File: config.mk
export PLATFORM = asap7
export DESIGN_NAME = disp_share_arb
export DESIGN_NICKNAME = d
export VERILOG_FILES = /design/src/rtl/disp_share_arb.sv
export SDC_FILE = /design/constraint.sdc
export NUM_CORES = 1
export LEC_CHECK = 0
export ABC_AREA = 1
export BUFFER_PORTS_ARGS = -buffer_cell BUFx2_ASAP7_75t_R
export CAP_MARGIN = 25
export CORE_ASPECT_RATIO = 1.2
export CORE_UTILIZATION = 51
export CORNER = TC
export DETAILED_ROUTE_END_ITERATION = 12
export GPL_TIMING_DRIVEN = 0
export HOLD_SLACK_MARGIN = 6.0
export PLACE_DENSITY_LB_ADDON = 0.1
export SETUP_SLACK_MARGIN = 10.0
export SYNTH_ARGS = -nofsm -noshare
export SYNTH_HDL_FRONTEND = slang
export SYNTH_SLANG_ARGS = --single-unit
File: constraint.sdc
# times in ps, capacitances in fF
create_clock -name clk_i -period 350 [get_ports clk_i]
set_input_delay 70 -clock clk_i [delete_from_list [all_inputs] [get_ports clk_i]]
set_output_delay 70 -clock clk_i [all_outputs]
set_load 3 [all_outputs]
File: src/rtl/disp_share_arb.sv
// rtl/disp_share_arb.sv - round-robin time-share of one 7-seg digit and LED bank
module disp_share_arb #(
    parameter int   NUM_REQ      = 4,
    parameter int   CLK_IN_MHZ   = 100,
    parameter int   TICK_CYCLES  = CLK_IN_MHZ * 1000,
    parameter int   HOLD_TICKS   = 500,
    parameter logic LED_POLARITY = 1'b1
) (
    input  logic                   clk_i,
    input  logic                   rstn_i,
    input  logic [NUM_REQ-1:0]     req_i,
    input  logic [8*NUM_REQ-1:0]   seg_data_i,
    input  logic [8*NUM_REQ-1:0]   led_data_i,
    output logic [NUM_REQ-1:0]     grant_o,
    output logic [7:0]             seg_display_o,
    output logic [7:0]             led_display_o,
    output logic                   busy_o
);
    localparam int TW = (TICK_CYCLES > 1) ? $clog2(TICK_CYCLES) : 1;
    localparam int HW = $clog2(HOLD_TICKS + 1);
    localparam int IW = $clog2(NUM_REQ);
    localparam logic [TW-1:0] TICK_MAX = TW'(TICK_CYCLES - 1);
    localparam logic [HW-1:0] HOLD_MAX = HW'(HOLD_TICKS);
    localparam logic [IW:0]   NREQ_W   = (IW+1)'(NUM_REQ);
    localparam logic [IW-1:0] LAST_IDX = IW'(NUM_REQ - 1);
    localparam logic [7:0]    BLANK    = {8{~LED_POLARITY}};

    typedef enum logic [1:0] {IDLE, OWN, GAP} state_t;

    state_t             state_q, state_d;
    logic [NUM_REQ-1:0] grant_q, grant_d;
    logic [IW-1:0]      owner_q, owner_d;
    logic [IW-1:0]      rr_ptr_q, rr_ptr_d;
    logic [TW-1:0]      tick_q, tick_d;
    logic [HW-1:0]      hold_q, hold_d;
    logic [7:0]         seg_q, seg_d;
    logic [7:0]         led_q, led_d;

    logic [IW-1:0]      win;
    logic [IW:0]        idx;
    logic [7:0]         own_seg, own_led;
    logic [HW-1:0]      hold_inc;
    logic               tick_wrap;
    logic               owner_req;
    logic               others_req;

    always_ff @(posedge clk_i or negedge rstn_i) begin
        if (!rstn_i) begin
            state_q  <= IDLE;
            grant_q  <= '0;
            owner_q  <= '0;
            rr_ptr_q <= '0;
            tick_q   <= '0;
            hold_q   <= '0;
            seg_q    <= BLANK;
            led_q    <= BLANK;
        end else begin
            state_q  <= state_d;
            grant_q  <= grant_d;
            owner_q  <= owner_d;
            rr_ptr_q <= rr_ptr_d;
            tick_q   <= tick_d;
            hold_q   <= hold_d;
            seg_q    <= seg_d;
            led_q    <= led_d;
        end
    end

    // Lowest rotated offset wins, so iterate downward and let later hits overwrite.
    always_comb begin
        win = rr_ptr_q;
        idx = '0;
        for (int i = NUM_REQ - 1; i >= 0; i--) begin
            idx = {1'b0, rr_ptr_q} + (IW+1)'(i);
            if (idx >= NREQ_W) idx = idx - NREQ_W;
            if (req_i[idx[IW-1:0]]) win = idx[IW-1:0];
        end
    end

    always_comb begin
        own_seg = '0;
        own_led = '0;
        for (int k = 0; k < NUM_REQ; k++) begin
            if (owner_q == IW'(k)) begin
                own_seg = seg_data_i[8*k +: 8];
                own_led = led_data_i[8*k +: 8];
            end
        end
    end

    // hold_inc is the hold count after this edge; preempting on it makes the
    // ownership exactly HOLD_TICKS*TICK_CYCLES cycles long.
    always_comb begin
        tick_wrap  = (tick_q == TICK_MAX);
        hold_inc   = (tick_wrap && hold_q != HOLD_MAX) ? hold_q + 1'b1 : hold_q;
        owner_req  = |(req_i & grant_q);
        others_req = |(req_i & ~grant_q);
        state_d    = state_q;
        owner_d    = owner_q;
        rr_ptr_d   = rr_ptr_q;
        tick_d     = tick_q;
        hold_d     = hold_q;
        case (state_q)
            IDLE: begin
                if (|req_i) begin
                    state_d = OWN;
                    owner_d = win;
                    tick_d  = '0;
                    hold_d  = '0;
                end
            end
            OWN: begin
                tick_d = tick_wrap ? '0 : tick_q + 1'b1;
                hold_d = hold_inc;
                if (!owner_req || (hold_inc == HOLD_MAX && others_req)) begin
                    state_d  = GAP;
                    rr_ptr_d = (owner_q == LAST_IDX) ? '0 : owner_q + 1'b1;
                end
            end
            GAP:     state_d = IDLE;
            default: state_d = IDLE;
        endcase
    end

    always_comb begin
        grant_d = '0;
        seg_d   = BLANK;
        led_d   = BLANK;
        if (state_q == IDLE && |req_i) begin
            grant_d = NUM_REQ'(1) << win;
        end else if (state_q == OWN && state_d == OWN) begin
            grant_d = grant_q;
            seg_d   = LED_POLARITY ? own_seg : ~own_seg;
            led_d   = LED_POLARITY ? own_led : ~own_led;
        end
    end

    assign grant_o       = grant_q;
    assign busy_o        = |grant_q;
    assign seg_display_o = seg_q;
    assign led_display_o = led_q;
endmodule

### After elaboration in Yosys (flattened, before gate mapping)

Cells that the tools add are included.

| storage, ports and cells | value |
|---|---|
| register bits after elaboration | 52 |
| output and inout port bits | 21 |

| operators by class | value |
|---|---|
| add/subtract/negate cells | 10 |
| magnitude comparators | 8 |
| eq/ne operators | 10 |
| shifts and indexed selects | 1 |
| multiplexer cells | 40 |
| bitwise logic cells | 3 |
| reduce and logical (&&, ||, !) cells | 16 |

Operator list:

| kind | count |
|---|---|
| 8-bit 2-to-1 mux | 12 |
| 17-bit 2-to-1 mux | 2 |
| 17-bit case mux with 2 select lines | 1 |
| 2-bit 2-to-1 mux | 11 |
| 9-bit 2-to-1 mux | 2 |
| 9-bit case mux with 2 select lines | 1 |
| 17-bit by 1-bit adder with 17-bit output, second input constant | 1 |
| 17-bit == test, second input constant | 1 |
| 4-bit OR reduction | 4 |
| 2-bit by 3-bit < comparator with 1-bit output, second input constant | 4 |
| 9-bit by 1-bit adder with 9-bit output, second input constant | 1 |
| 9-bit == test, second input constant | 1 |
| 3-bit >= comparator, second input constant | 3 |
| 9-bit != test, second input constant | 1 |
| 4-bit bitwise AND | 2 |
| 1-bit binary-select mux with 2-bit select | 4 |
| 4-bit 2-to-1 mux | 2 |
| 2-bit by 1-bit subtractor with 2-bit output, second input constant | 4 |
| 2-bit by 2-bit adder with 3-bit output, second input constant | 2 |
| 2-bit by 1-bit == test with 1-bit output, second input constant | 3 |
| 2-bit AND reduction | 3 |
| 2-bit == test, second input constant | 2 |
| 1-bit logical AND | 4 |
| 2-bit zero test | 2 |
| other kinds (11) | 15 |

### Depth between registers and ports, before layout

Gate-level depths: netlist (run 1).

| depth | value |
|---|---|
| depth in word-level cells | 12 |
| gate-level depth with buffers | 14 |

### Worst setup path after synthesis (run 1)

Ideal clock, no wire load.

| timing path | value |
|---|---|
| kind | reg-to-reg |
| start | reg tick_q[0] |
| end | reg led_q[1] (netlist: led_display_o[1]) |
| setup time | 23.8 ps |
| arrival time | 365.7 ps |
| required time | 326.2 ps |
| path slack | -39.5 ps |
| cell stages (with the launch flop) | 13 |
| buffers on the path | 1 |
| period minus slack after synthesis | 389.5 ps |
| cell sequence | DFFASRHQNx1 NOR2x2 AND2x4 NAND3x2 NOR2x2 NAND2x2 XNOR2x1 NAND2x1 NOR2x1 AOI21x1 NAND2x2 BUFx12f AOI21x1 |

| between the ends | value |
|---|---|
| cells in the longest elaborated chain, start to end | 12 |

RTL lines:

| element | RTL line | RTL |
|---|---|---|
| from (decl) | 34 | `logic [TW-1:0] tick_q, tick_d;` |
| from (signal assigned) | 62 | `tick_q <= tick_d;` |
| 17-bit == test | 94 | `tick_wrap = (tick_q == TICK_MAX);` |
| 1-bit logical AND | 95 | `hold_inc = (tick_wrap && hold_q != HOLD_MAX) ? hold_q + 1'b1 : hold_q;` |
| 9-bit 2-to-1 mux | 95 |  |
| 9-bit == test | 115 | `if (!owner_req \|\| (hold_inc == HOLD_MAX && others_req)) begin` |
| 1-bit logical AND | 115 |  |
| 1-bit logical OR | 115 |  |
| 2-bit 2-to-1 mux | 115 |  |
| 2-bit case mux with 2 select lines | 103 | `case (state_q)` |
| 2-bit by 1-bit == test with 1-bit output | 131 | `end else if (state_q == OWN && state_d == OWN) begin` |
| 1-bit logical AND | 131 |  |
| 8-bit 2-to-1 mux | 131 |  |
| 8-bit 2-to-1 mux | 129 | `if (state_q == IDLE && \|req_i) begin` |
| named net led_d[1] | 37 | `logic [7:0] led_q, led_d;` |
| to (signal assigned) | 65 | `led_q <= led_d;` |
| to (decl) | 37 |  |

The timed path passes the listed nets, and every way through them passes these cells.
A chain may end at the register's enable or synchronous reset.

### Worst setup path in the final report (run 1)

| timing path | value |
|---|---|
| start | reg tick_q[11] |
| end | reg led_q[2] (netlist: led_display_o[2]) |

The elaborated chain is that of the path after synthesis.

==> flow_metrics.py, run 1 <==
metrics = {
    "floorplanning": {
        "core_um2": 104,
        "start_util_pct": 52.3,
        "die_area_um2": 152,
        "fp.dieW_um": 11.4,
        "die-height_um": 13.3,
        "io_pins": 91,
        "row_count": 41,
    },
    "synthesis": {
        "ys_seq_area_share_pct": 36.2,
        "yosys_register_bits": 52,
        "synth-warning-count": 1,
        "syn_avg_cell_area_um2": 0.133,
        "synthCells": 408,
        "yosysUniqueCellTypes": 38,
        "syn_area_um2": 54.4,
    },
    "timing": {
        "relSlewSlack_pct": 26.5,
        "hold-worst-slack_ps": 24.3,
        "rsz0062_at_grt": "yes",
        "post-route-min-period_ps": 347,
        "fmax_mhz": 2880,
        "hold_viol": 0,
        "period_share_pct": 99.2,
        "drv_slew": 0,
        "finClkSkew_ps": 5.20,
        "setup_viol": 0,
        "worst_pin_slew_ps": 235,
    },
    "worst_setup_path": {
        "cp.arrival_ps": 389,
        "cp_max_fo": 7,
        "worst-setup-path-type": "reg -> reg",
        "cp-end-kind": "register",
        "worstPathRequired_ps": 392,
        "start_kind": "register",
        "r2r_setup_slack_ps": 3,
        "reg2reg_depth": 13,
    },
    "cells_and_area": {
        "layout-drive-gt1-share_pct": 33.5,
        "fin_nets": 660,
        "syn_to_final_growth_pct": 28.5,
        "antenna_cells": 0,
        "nFillCells": 591,
    },
    "routing": {
        "drt_iter0_drc": 93,
        "route.m3.wl_um": 574,
        "wl_m4_um": 145,
        "viasPerCell": 6.31,
        "wl_per_cell_um": 1.68,
        "wl_um": 1130,
        "postRouteAntennaNets": 0,
        "wl_m2_um": 377,
        "firstDrtPassIters": 4,
        "vias": 4247,
        "drc_errors": 0,
    },
    "worst_hold_path": {
        "min_path_type": "in -> reg",
        "holdPathStages": 3,
    },
    "clocking": {
        "ctsHoldBuffers": 0,
        "clock-root-buffer": "BUFx4",
        "clkLatencyLatePin_ps": 60,
        "cts-buffers-inserted": 5,
        "htree_levels": 2,
        "clk_path_buf_depth": 2,
        "numClockSinks": 52,
        "clk_pin_slew_ps": 31,
        "cts_tree": "done",
    },
    "global_route": {
        "grt_pass1_vias": 4129,
        "grt_max_degree": 53,
        "grt_pass1_wl_um": 1900,
        "grt.overflow.total": 0,
        "gr-usage-all-layers_pct": 9.30,
    },
    "placed_design": {
        "gp_congestion": 0.559,
        "port_buffers": 90,
        "hpwl_um": 892,
    },
    "power": {
        "vdd_drop_max_mv": 5.09,
        "total_power_uw": 726,
        "p_per_area_mw_per_mm2": 10400,
        "leakagePower_uw": 0.0550,
    },
    "status": {
        "status": "complete, no violations",
    },
    "run": {
        "drv_cap": 0,
    },
}
-- per-layer routing --
| layer | share of wire (%) | global-route usage (%) | up-vias |
|---|---|---|---|
| M7 | 0 | 0 | - |
| M6 | 0 | 0 | 0 |
| M5 | 2.7 | 2.34 | 0 |
| M4 | 13 | 4.86 | 37 |
| M3 | 51 | 19.4 | 252 |
| M2 | 33 | 18.9 | 2285 |
| M1 | - | - | 1673 |
-- final cells by class --
type                    instances  area [µm²]  area share (%)
clock buffers                   6       0.714            1.02
well taps                      82        2.39            3.42
plain buffers                  12        1.33            1.90
flip-flops and latches         52        19.7            28.2
inverters                      76        3.47            4.96
tie cells                      52        2.27            3.25
clock inverters                 2       0.160           0.229
multi-input cells             267        30.1            43.0
repair buffers                124        9.77            14.0
-- registers in the layout, indices dropped and copies added, names as in the netlist --
| name | count |
|---|---|
| owner_q | 2 |
| tick_q | 17 |
| state_q | 2 |
| hold_q | 9 |
| rr_ptr_q | 2 |
| grant_o | 4 |
| seg_display_o | 8 |
| led_display_o | 8 |
-- power by group --
part / internal, µW / switching (µW) / leakage (µW)
clock: 40.6 / 58.5 / 0.00108
sequential: 148 / 16.3 / 0.00757
combinational: 187 / 275 / 0.0464
-- metrics by stage --
stage	util (%)	instance area, µm²	setup WS (ps)	cells	TNS (ps)
after floorplan	-	56.6	-31.8	459	-388
after global placement	63.1	65.6	-69.2	631	-1093
after detailed placement	63.1	65.6	-71.9	631	-1137
after CTS	66.6	69.3	3.03	667	0
after global routing	67.2	69.9	-13.5	673	-224
final	67.2	69.9	2.69	673	0
-- worst max-delay path: stages (launching register included) --
cell	delay (ps)
DFFASRHQNx1	77
INVx2	16
NOR2x1	13
NAND2x1	16
NOR2x1	18
NAND3x2	24
INVx2	12
NAND2x1	12
XOR2x2	34
INVx3	9
NOR2x1	12
AOI21x1	22
BUFx3	32
AND3x1	28
-- what timing repair did --
item	CTS	global route
endpoints found under the setup margin	29	30
setup buffers	28	6
gates resized for setup	3	3
pin swaps	14	7
-- cell families (layout without fill, tap and decap cells) --
family | Yosys count | after routing | synth area share (%)
compound gates | 119 | 119 | 26.1
xor+xnor | 10 | 10 | 2.98
other cells | 1 | 52 | 0.0804
flops | 52 | 52 | 36.2
simple gates | 138 | 138 | 25.8
buf+inv | 88 | 220 | 8.82
-- Yosys cell counts --
master / n / share of area, %
BUFx6f: 3 / 0.80
NAND3x2: 2 / 1.1
AND4x1: 1 / 0.19
AOI21x1: 27 / 5.8
OAI21x1: 18 / 3.9
AND3x1: 18 / 2.9
NOR2x1: 40 / 6.4
AND2x2: 17 / 2.7
INVx1: 70 / 5.6
OR4x1: 2 / 0.38
DFFASRHQNx1: 52 / 36
XOR2x2: 8 / 2.4
NAND3x1: 9 / 2.7
INVx4: 1 / 0.16
OA21x2: 4 / 0.75
OR3x1: 2 / 0.32
XNOR2x1: 1 / 0.32
INVx2: 3 / 0.32
AO22x1: 6 / 1.4
AOI211x1: 1 / 0.32
NAND2x2: 4 / 1.1
INVx3: 2 / 0.27
AND2x4: 1 / 0.27
BUFx4f: 1 / 0.21
OAI22x1: 5 / 1.3
AOI22x1: 18 / 4.8
XNOR2x2: 1 / 0.29
AO21x1: 20 / 3.2
OR2x2: 1 / 0.16
NOR3x1: 4 / 1.2
AO221x1: 5 / 1.3
NAND2x1: 32 / 5.1
BUFx2: 7 / 0.94
TIEHIx1: 1 / 0.080
AO32x1: 15 / 3.2
NOR2x2: 4 / 1.1
BUFx12f: 1 / 0.48
AND4x2: 1 / 0.21
-- final timing paths --
| path | startpoint | endpoint |
|---|---|---|
| max | tick_q[11] | led_display_o[2] |
| min | seg_data_i[21] | seg_display_o[5] |
| max reg2reg | tick_q[11] | led_display_o[2] |
| min reg2reg | grant_o[0] | grant_o[0] |
| max in group asynchronous | rstn_i | led_display_o[6] |
| min in group asynchronous | rstn_i | tick_q[10] |
-- layout by cell type, fill, tap and decap left out, types with 3 or more instances in the layout --
master and count:
AOI22x1 18, BUFx2 97, AND2x2 17, NAND2x1 32
BUFx3 30, DFFASRHQNx1 52, AND3x1 16, NAND3x1 8
OAI21x1 18, OAI22x1 5, NOR2x2 5, TIEHIx1 52
AO21x1 20, INVx3 3, AO32x1 15, NOR3x1 4
NOR2x1 39, AO22x1 6, NAND3x2 3, BUFx4 5
XOR2x2 8, INVx2 3, INVx1 70, NAND2x2 4
AO221x1 5, BUFx6f 7, AOI21x1 27, OA21x2 4
Note: power is estimated with default switching activity, not from simulation.
==> run 2: changes to the inputs <==
--- a/config.mk
+++ b/config.mk
@@ -5,11 +5,10 @@
 export SDC_FILE = /design/constraint.sdc
 export NUM_CORES = 1
 export LEC_CHECK = 0
-export ABC_AREA = 1
 export BUFFER_PORTS_ARGS = -buffer_cell BUFx2_ASAP7_75t_R
 export CAP_MARGIN = 25
 export CORE_ASPECT_RATIO = 1.2
-export CORE_UTILIZATION = 51
+export CORE_UTILIZATION = 44
 export CORNER = TC
 export DETAILED_ROUTE_END_ITERATION = 12
 export GPL_TIMING_DRIVEN = 0
==> flow_metrics.py, run 2 <==
metrics = {
    "status": {
        "status": "finished with violations",
        "failed_checks": "setup timing",
    },
    "clocking": {
        "clock-root-buffer": "BUFx4",
        "cts-buffers-inserted": 5,
        "clk_path_buf_depth": 2,
        "cts_tree": "done",
        "htree_levels": 2,
        "ctsHoldBuffers": 0,
        "clk_pin_slew_ps": 28,
        "numClockSinks": 52,
        "clkLatencyLatePin_ps": 60,
    },
    "cells_and_area": {
        "regMostFlops": "tick_q",
        "stdcell_count": 651,
        "syn_to_final_growth_pct": 28.0,
        "layout_commonest_cell": "BUFx2",
        "fin_nets": 637,
        "layout_common_cells": "109 x BUFx2, 83 x INVx1, 52 x DFFASRHQNx1, 52 x TIEHIx1, 42 x AO21x1",
        "layout-drive-gt1-share_pct": 39.0,
        "reg_top3": "tick_q: 17 flops, hold_q: 9 flops",
        "antenna_cells": 0,
        "largest_reg_flops": 17,
    },
    "floorplanning": {
        "core_um2": 109,
        "row_count": 42,
        "start_util_pct": 45.4,
        "die-height_um": 13.6,
        "fp.dieW_um": 11.7,
        "die_area_um2": 159,
        "io_pins": 91,
    },
    "power": {
        "power.share.sequential_pct": 25.3,
        "p_sw_uw": 317,
        "internal-power_uw": 397,
        "leakagePower_uw": 0.0484,
        "switching_share_pct": 44.4,
        "p_comb_share_pct": 62.8,
        "vdd_drop_max_mv": 4.20,
        "clkPwrFrac_pct": 11.9,
        "p_per_area_mw_per_mm2": 11300,
    },
    "global_route": {
        "grt_util_m4_pct": 4.39,
        "use_m2_pct": 14.8,
        "grt_max_degree": 53,
        "grt_pass1_wl_um": 1700,
        "grt_pass1_vias": 3878,
        "grt.overflow.total": 0,
        "use_m3_pct": 18.2,
        "gr-usage-all-layers_pct": 8.25,
        "grt-busiest-layer": "M3",
    },
    "routing": {
        "wl_um": 1060,
        "firstDrtPassIters": 4,
        "drt_iter0_drc": 70,
        "wl_per_cell_um": 1.63,
        "vias": 3979,
        "postRouteAntennaNets": 0,
        "drc_errors": 0,
        "viasPerCell": 6.11,
    },
    "timing": {
        "fin_ws_ps": -68.8,
        "worst_pin_slew_ps": 227,
        "drv_slew": 0,
        "hold_viol": 0,
        "post-route-min-period_ps": 419,
        "rsz0062_at_grt": "yes",
        "finClkSkew_ps": 4.32,
        "fmax_mhz": 2390,
        "setup_viol": 31,
        "period_share_pct": 120,
        "hold-worst-slack_ps": 50.8,
        "relSlewSlack_pct": 29.0,
    },
    "synthesis": {
        "syn_avg_cell_area_um2": 0.124,
        "synth_flop_cell": "DFFASRHQNx1",
        "synth-warning-count": 1,
        "synth_top_cell_by_area": "DFFASRHQNx1",
        "synth_area_leaders": "DFFASRHQNx1 40%, OA211x2 8.3%, AO21x1 7.4%, INVx1 7.3%, NAND2x1 4.8%",
        "yosysTopAreaCellShare_pct": 39.8,
        "yosys_register_bits": 52,
        "syn_area_um2": 49.5,
        "ys_async_sr_fraction_pct": 100,
        "yosysUniqueCellTypes": 26,
        "yosysMostFrequentCell": "INVx1",
        "synthCells": 399,
        "ys_seq_area_share_pct": 39.8,
        "synthTopCellsByCount": "83 x INVx1, 52 x DFFASRHQNx1, 42 x AO21x1, 35 x OA211x2, 27 x NAND2x1",
    },
    "worst_setup_path": {
        "cp-end-kind": "register",
        "cp.arrival_ps": 474,
        "start_kind": "register",
        "cp_max_fo": 6,
        "worst-setup-path-type": "reg -> reg",
        "worstPathRequired_ps": 405,
    },
    "placed_design": {
        "gp_congestion": 0.524,
        "hpwl_um": 818,
        "port_buffers": 90,
        "placed_cells": 624,
    },
    "worst_hold_path": {
        "min_path_type": "in -> async",
    },
    "run": {
        "drv_cap": 0,
    },
}
==> run 2: cell types whose count changed after synthesis, moves of 9 or more <==
cell     before  now
AO21x1       20   42
AND3x1       18    7
NOR2x1       40   11
OA21x2        4   13
BUFx2         7   18
INVx1        70   83
AOI21x1      27    4
OR4x1         2   12
OA211x2       0   35
AOI22x1      18    0
OR3x1         2   18
==> run 2: cells by family after synthesis <==
family / count (synthesis) / share of synthesized area, %
other: 1 / 0.0884
buffers and inverters: 104 / 10.9
xor gates and xnor gates: 2 / 0.648
AOI/OAI and AO/OA: 127 / 27.6
DFF: 52 / 39.8
and+or+nand+nor: 113 / 20.9
==> run 2: worst max-delay path, stage by stage (launching register included) <==
cell and delay, ps:
DFFASRHQNx1 64, BUFx6f 22, OR5x1 50, OR5x1 42, OR3x1 33, BUFx6f 21, OR3x1 33, AO221x1 34
OA31x2 31, AND2x4 26, BUFx6f 19, OA211x2 34
==> run 2: area by class of cell <==
type,instances,area [µm²]
fillers,659,45.7
multi-input cells,242,24.4
flip-flops and latches,52,19.7
repair buffers,110,8.44
inverters,83,3.63
well taps,84,2.45
tie cells,52,2.27
plain buffers,21,1.75
clock buffers,5,0.510
clock inverters,2,0.146
==> run 2: what timing repair did <==
item | 4_1_cts | 5_1_grt
resized for setup | 1 | 5
cloned | 0 | 1
setup buffers | 11 | 8
pin swaps | 13 | 22
endpoints found under the setup margin | 35 | 35
==> run 2: per-stage QoR <==
step | TNS [ps] | area (µm²) | power [µW] | worst slack, ps | utilization (%)
2_1_floorplan | -1346 | 51.7 | 531 | -70.9 | -
3_3_place_gp | -2024 | 60.7 | 613 | -96.9 | 55.7
3_5_place_dp | -2074 | 60.7 | 616 | -98.3 | 55.7
4_1_cts | -1720 | 62.4 | 713 | -74.1 | 57.3
5_1_grt | -1876 | 63.3 | 745 | -75.3 | 58.1
6_report | -1663 | 63.3 | 714 | -68.8 | 58.1
==> run 2: layer usage <==
| metal | wire (µm) | vias up |
|---|---|---|
| M1 | - | 1634 |
| M2 | 328 | 2103 |
| M3 | 567 | 203 |
| M4 | 125 | 39 |
| M5 | 39 | 0 |
| M6 | 0 | 0 |
| M7 | 0 | - |
==> run 2: final timing paths <==
check	from	endpoint	slack [ps]	cells after the start
max	tick_q[0]	seg_display_o[1]	-69	11
min	rstn_i	led_display_o[4]	51	1
max reg2reg	tick_q[0]	seg_display_o[1]	-69	11
min reg2reg	hold_q[8]	hold_q[8]	56	1
max in group asynchronous	rstn_i	hold_q[5]	255	1
min in group clk_i	led_data_i[26]	led_display_o[2]	55	3
==> run 2: power by group through the flow <==
stage / logic, µW / registers, µW / clock network (µW)
6_report: 449 / 181 / 84.8
5_1_grt: 471 / 183 / 91.2
4_1_cts: 447 / 181 / 85.9
3_5_place_dp: 428 / 187 / 0
3_3_place_gp: 426 / 187 / 0
2_1_floorplan: 347 / 185 / 0
==> run 3: changes to the inputs <==
--- a/config.mk
+++ b/config.mk
@@ -8,7 +8,7 @@
 export BUFFER_PORTS_ARGS = -buffer_cell BUFx2_ASAP7_75t_R
 export CAP_MARGIN = 25
 export CORE_ASPECT_RATIO = 1.2
-export CORE_UTILIZATION = 44
+export CORE_UTILIZATION = 50
 export CORNER = TC
 export DETAILED_ROUTE_END_ITERATION = 12
 export GPL_TIMING_DRIVEN = 0
==> flow_metrics.py, run 3 (synthesis results as in run 2) <==
metrics = {
    "cells_and_area": {
        "stdcell_count": 650,
        "layout_common_cells": "109 x BUFx2, 83 x INVx1, 52 x DFFASRHQNx1, 52 x TIEHIx1, 42 x AO21x1",
        "multiInputGateArea_um2": 24.5,
        "largest_reg_flops": 17,
        "layout-drive-gt1-share_pct": 39.3,
        "syn_to_final_growth_pct": 29.0,
        "reg_top3": "tick_q: 17 flops, hold_q: 9 flops",
        "fin_nets": 639,
        "layout_commonest_cell": "BUFx2",
        "regMostFlops": "tick_q",
        "antenna_cells": 0,
        "nFillCells": 596,
        "seq_area_um2": 19.7,
        "stdcell_area_um2": 63.8,
    },
    "timing": {
        "hold_viol": 0,
        "fin_ws_ps": -60.3,
        "setup_viol": 32,
        "fmax_mhz": 2440,
        "period_share_pct": 117,
        "post-route-min-period_ps": 410,
        "hold-worst-slack_ps": 46.1,
        "rsz0062_at_grt": "yes",
        "worst_pin_slew_ps": 233,
        "drv_slew": 0,
        "setup_tns_ps": -1464,
        "finClkSkew_ps": 4.56,
        "relSlewSlack_pct": 27.2,
    },
    "routing": {
        "wl_um": 1060,
        "wl_per_cell_um": 1.63,
        "postRouteAntennaNets": 0,
        "firstDrtPassIters": 4,
        "route.m3.wl_um": 585,
        "vias": 4034,
        "wl_m2_um": 326,
        "drc_errors": 0,
        "wl_m4_um": 112,
        "drt_iter0_drc": 89,
        "viasPerCell": 6.21,
    },
    "global_route": {
        "grt_max_degree": 53,
        "grt_pass1_wl_um": 1740,
        "grt_pass1_vias": 4023,
        "gr-usage-all-layers_pct": 9.32,
        "grt.overflow.total": 0,
    },
    "floorplanning": {
        "row_count": 40,
        "die_area_um2": 143,
        "die-height_um": 12.9,
        "io_pins": 91,
        "fp.dieW_um": 11.1,
        "core_um2": 97.4,
        "start_util_pct": 50.8,
    },
    "worst_setup_path": {
        "worst-setup-path-type": "reg -> reg",
        "reg2reg_from": "tick_q[0]",
        "startpoint": "tick_q[0]",
        "cp.arrival_ps": 463,
        "cp_max_fo": 5,
        "start_kind": "register",
        "worstPathRequired_ps": 403,
        "cp-end-kind": "register",
    },
    "clocking": {
        "cts_tree": "done",
        "htree_levels": 2,
        "numClockSinks": 52,
        "clkLatencyLatePin_ps": 59,
        "clk_path_buf_depth": 2,
        "clock-root-buffer": "BUFx4",
        "clk_pin_slew_ps": 27,
        "cts-buffers-inserted": 5,
    },
    "status": {
        "failed_checks": "setup timing",
        "status": "finished with violations",
    },
    "placed_design": {
        "placed_cells": 620,
        "port_buffers": 90,
        "place_ws_ps": -95.9,
        "hpwl_um": 813,
        "placed_cell_area_um2": 60.6,
        "gp_congestion": 0.532,
    },
    "power": {
        "vdd_drop_max_mv": 4.08,
        "p_per_area_mw_per_mm2": 11400,
        "leakagePower_uw": 0.0500,
    },
    "worst_hold_path": {
        "min_path_type": "in -> async",
    },
    "run": {
        "drv_cap": 0,
    },
}
## run 3: path summary, 6_finish.rpt
check,slack (ps),depth (start not counted),endpoint
worst min register to register,56,1,hold_q[8]
worst max register to register,-60,10,led_display_o[0]
min in group clk_i,56,3,seg_display_o[4]
worst max-delay path,-60,10,led_display_o[0]
worst min-delay path,46,1,hold_q[8]
max in group asynchronous,250,1,grant_o[0]
## run 3: what timing repair did
action / in CTS / in global routing
pin swaps: 13 / 6
cloned: 0 / 1
setup endpoints to repair: 35 / 36
hold buffers: 0 / 0
gates resized for setup: 8 / 3
setup buffers: 17 / 5
## run 3: where the power goes
part	switching [µW]	internal, µW
Clock	54.4	42.0
Sequential	20.5	160
Combinational	241	207
## run 3: layout make-up
| cell class | instances | area share [%] |
|---|---|---|
| clock inverter | 1 | 0.114 |
| timing repair buffer | 112 | 13.8 |
| buffer | 21 | 2.74 |
| sequential | 52 | 30.9 |
| clock buffer | 7 | 1.23 |
| inverter | 83 | 5.69 |
| tap | 80 | 3.65 |
| multi-input combinational | 242 | 38.4 |
| tie | 52 | 3.56 |
## run 3: worst max-delay path, cell delays in order (launching register included)
cell	delay, ps
DFFASRHQNx1	64
BUFx6f	22
OR5x1	47
OR5x1	50
OR3x2	42
OR4x1	39
AO22x1	29
OA31x2	29
AND2x4	25
BUFx6f	18
OA211x2	36
## run 3: per-stage QoR
stage | util [%] | total power (µW)
6_report | 65.5 | 725
5_1_grt | 65.5 | 758
4_1_cts | 65.0 | 726
3_5_place_dp | 62.2 | 615
3_3_place_gp | 62.2 | 611
2_1_floorplan | - | 531
## run 3: layer usage
| layer | track usage, % | up-vias | part of all wire [%] |
|---|---|---|---|
| M7 | 0 | - | 0 |
| M6 | 0 | 0 | 0 |
| M5 | 2.52 | 0 | 3.0 |
| M4 | 4.47 | 43 | 11 |
| M3 | 22.1 | 219 | 55 |
| M2 | 15.9 | 2133 | 31 |
| M1 | - | 1639 | - |
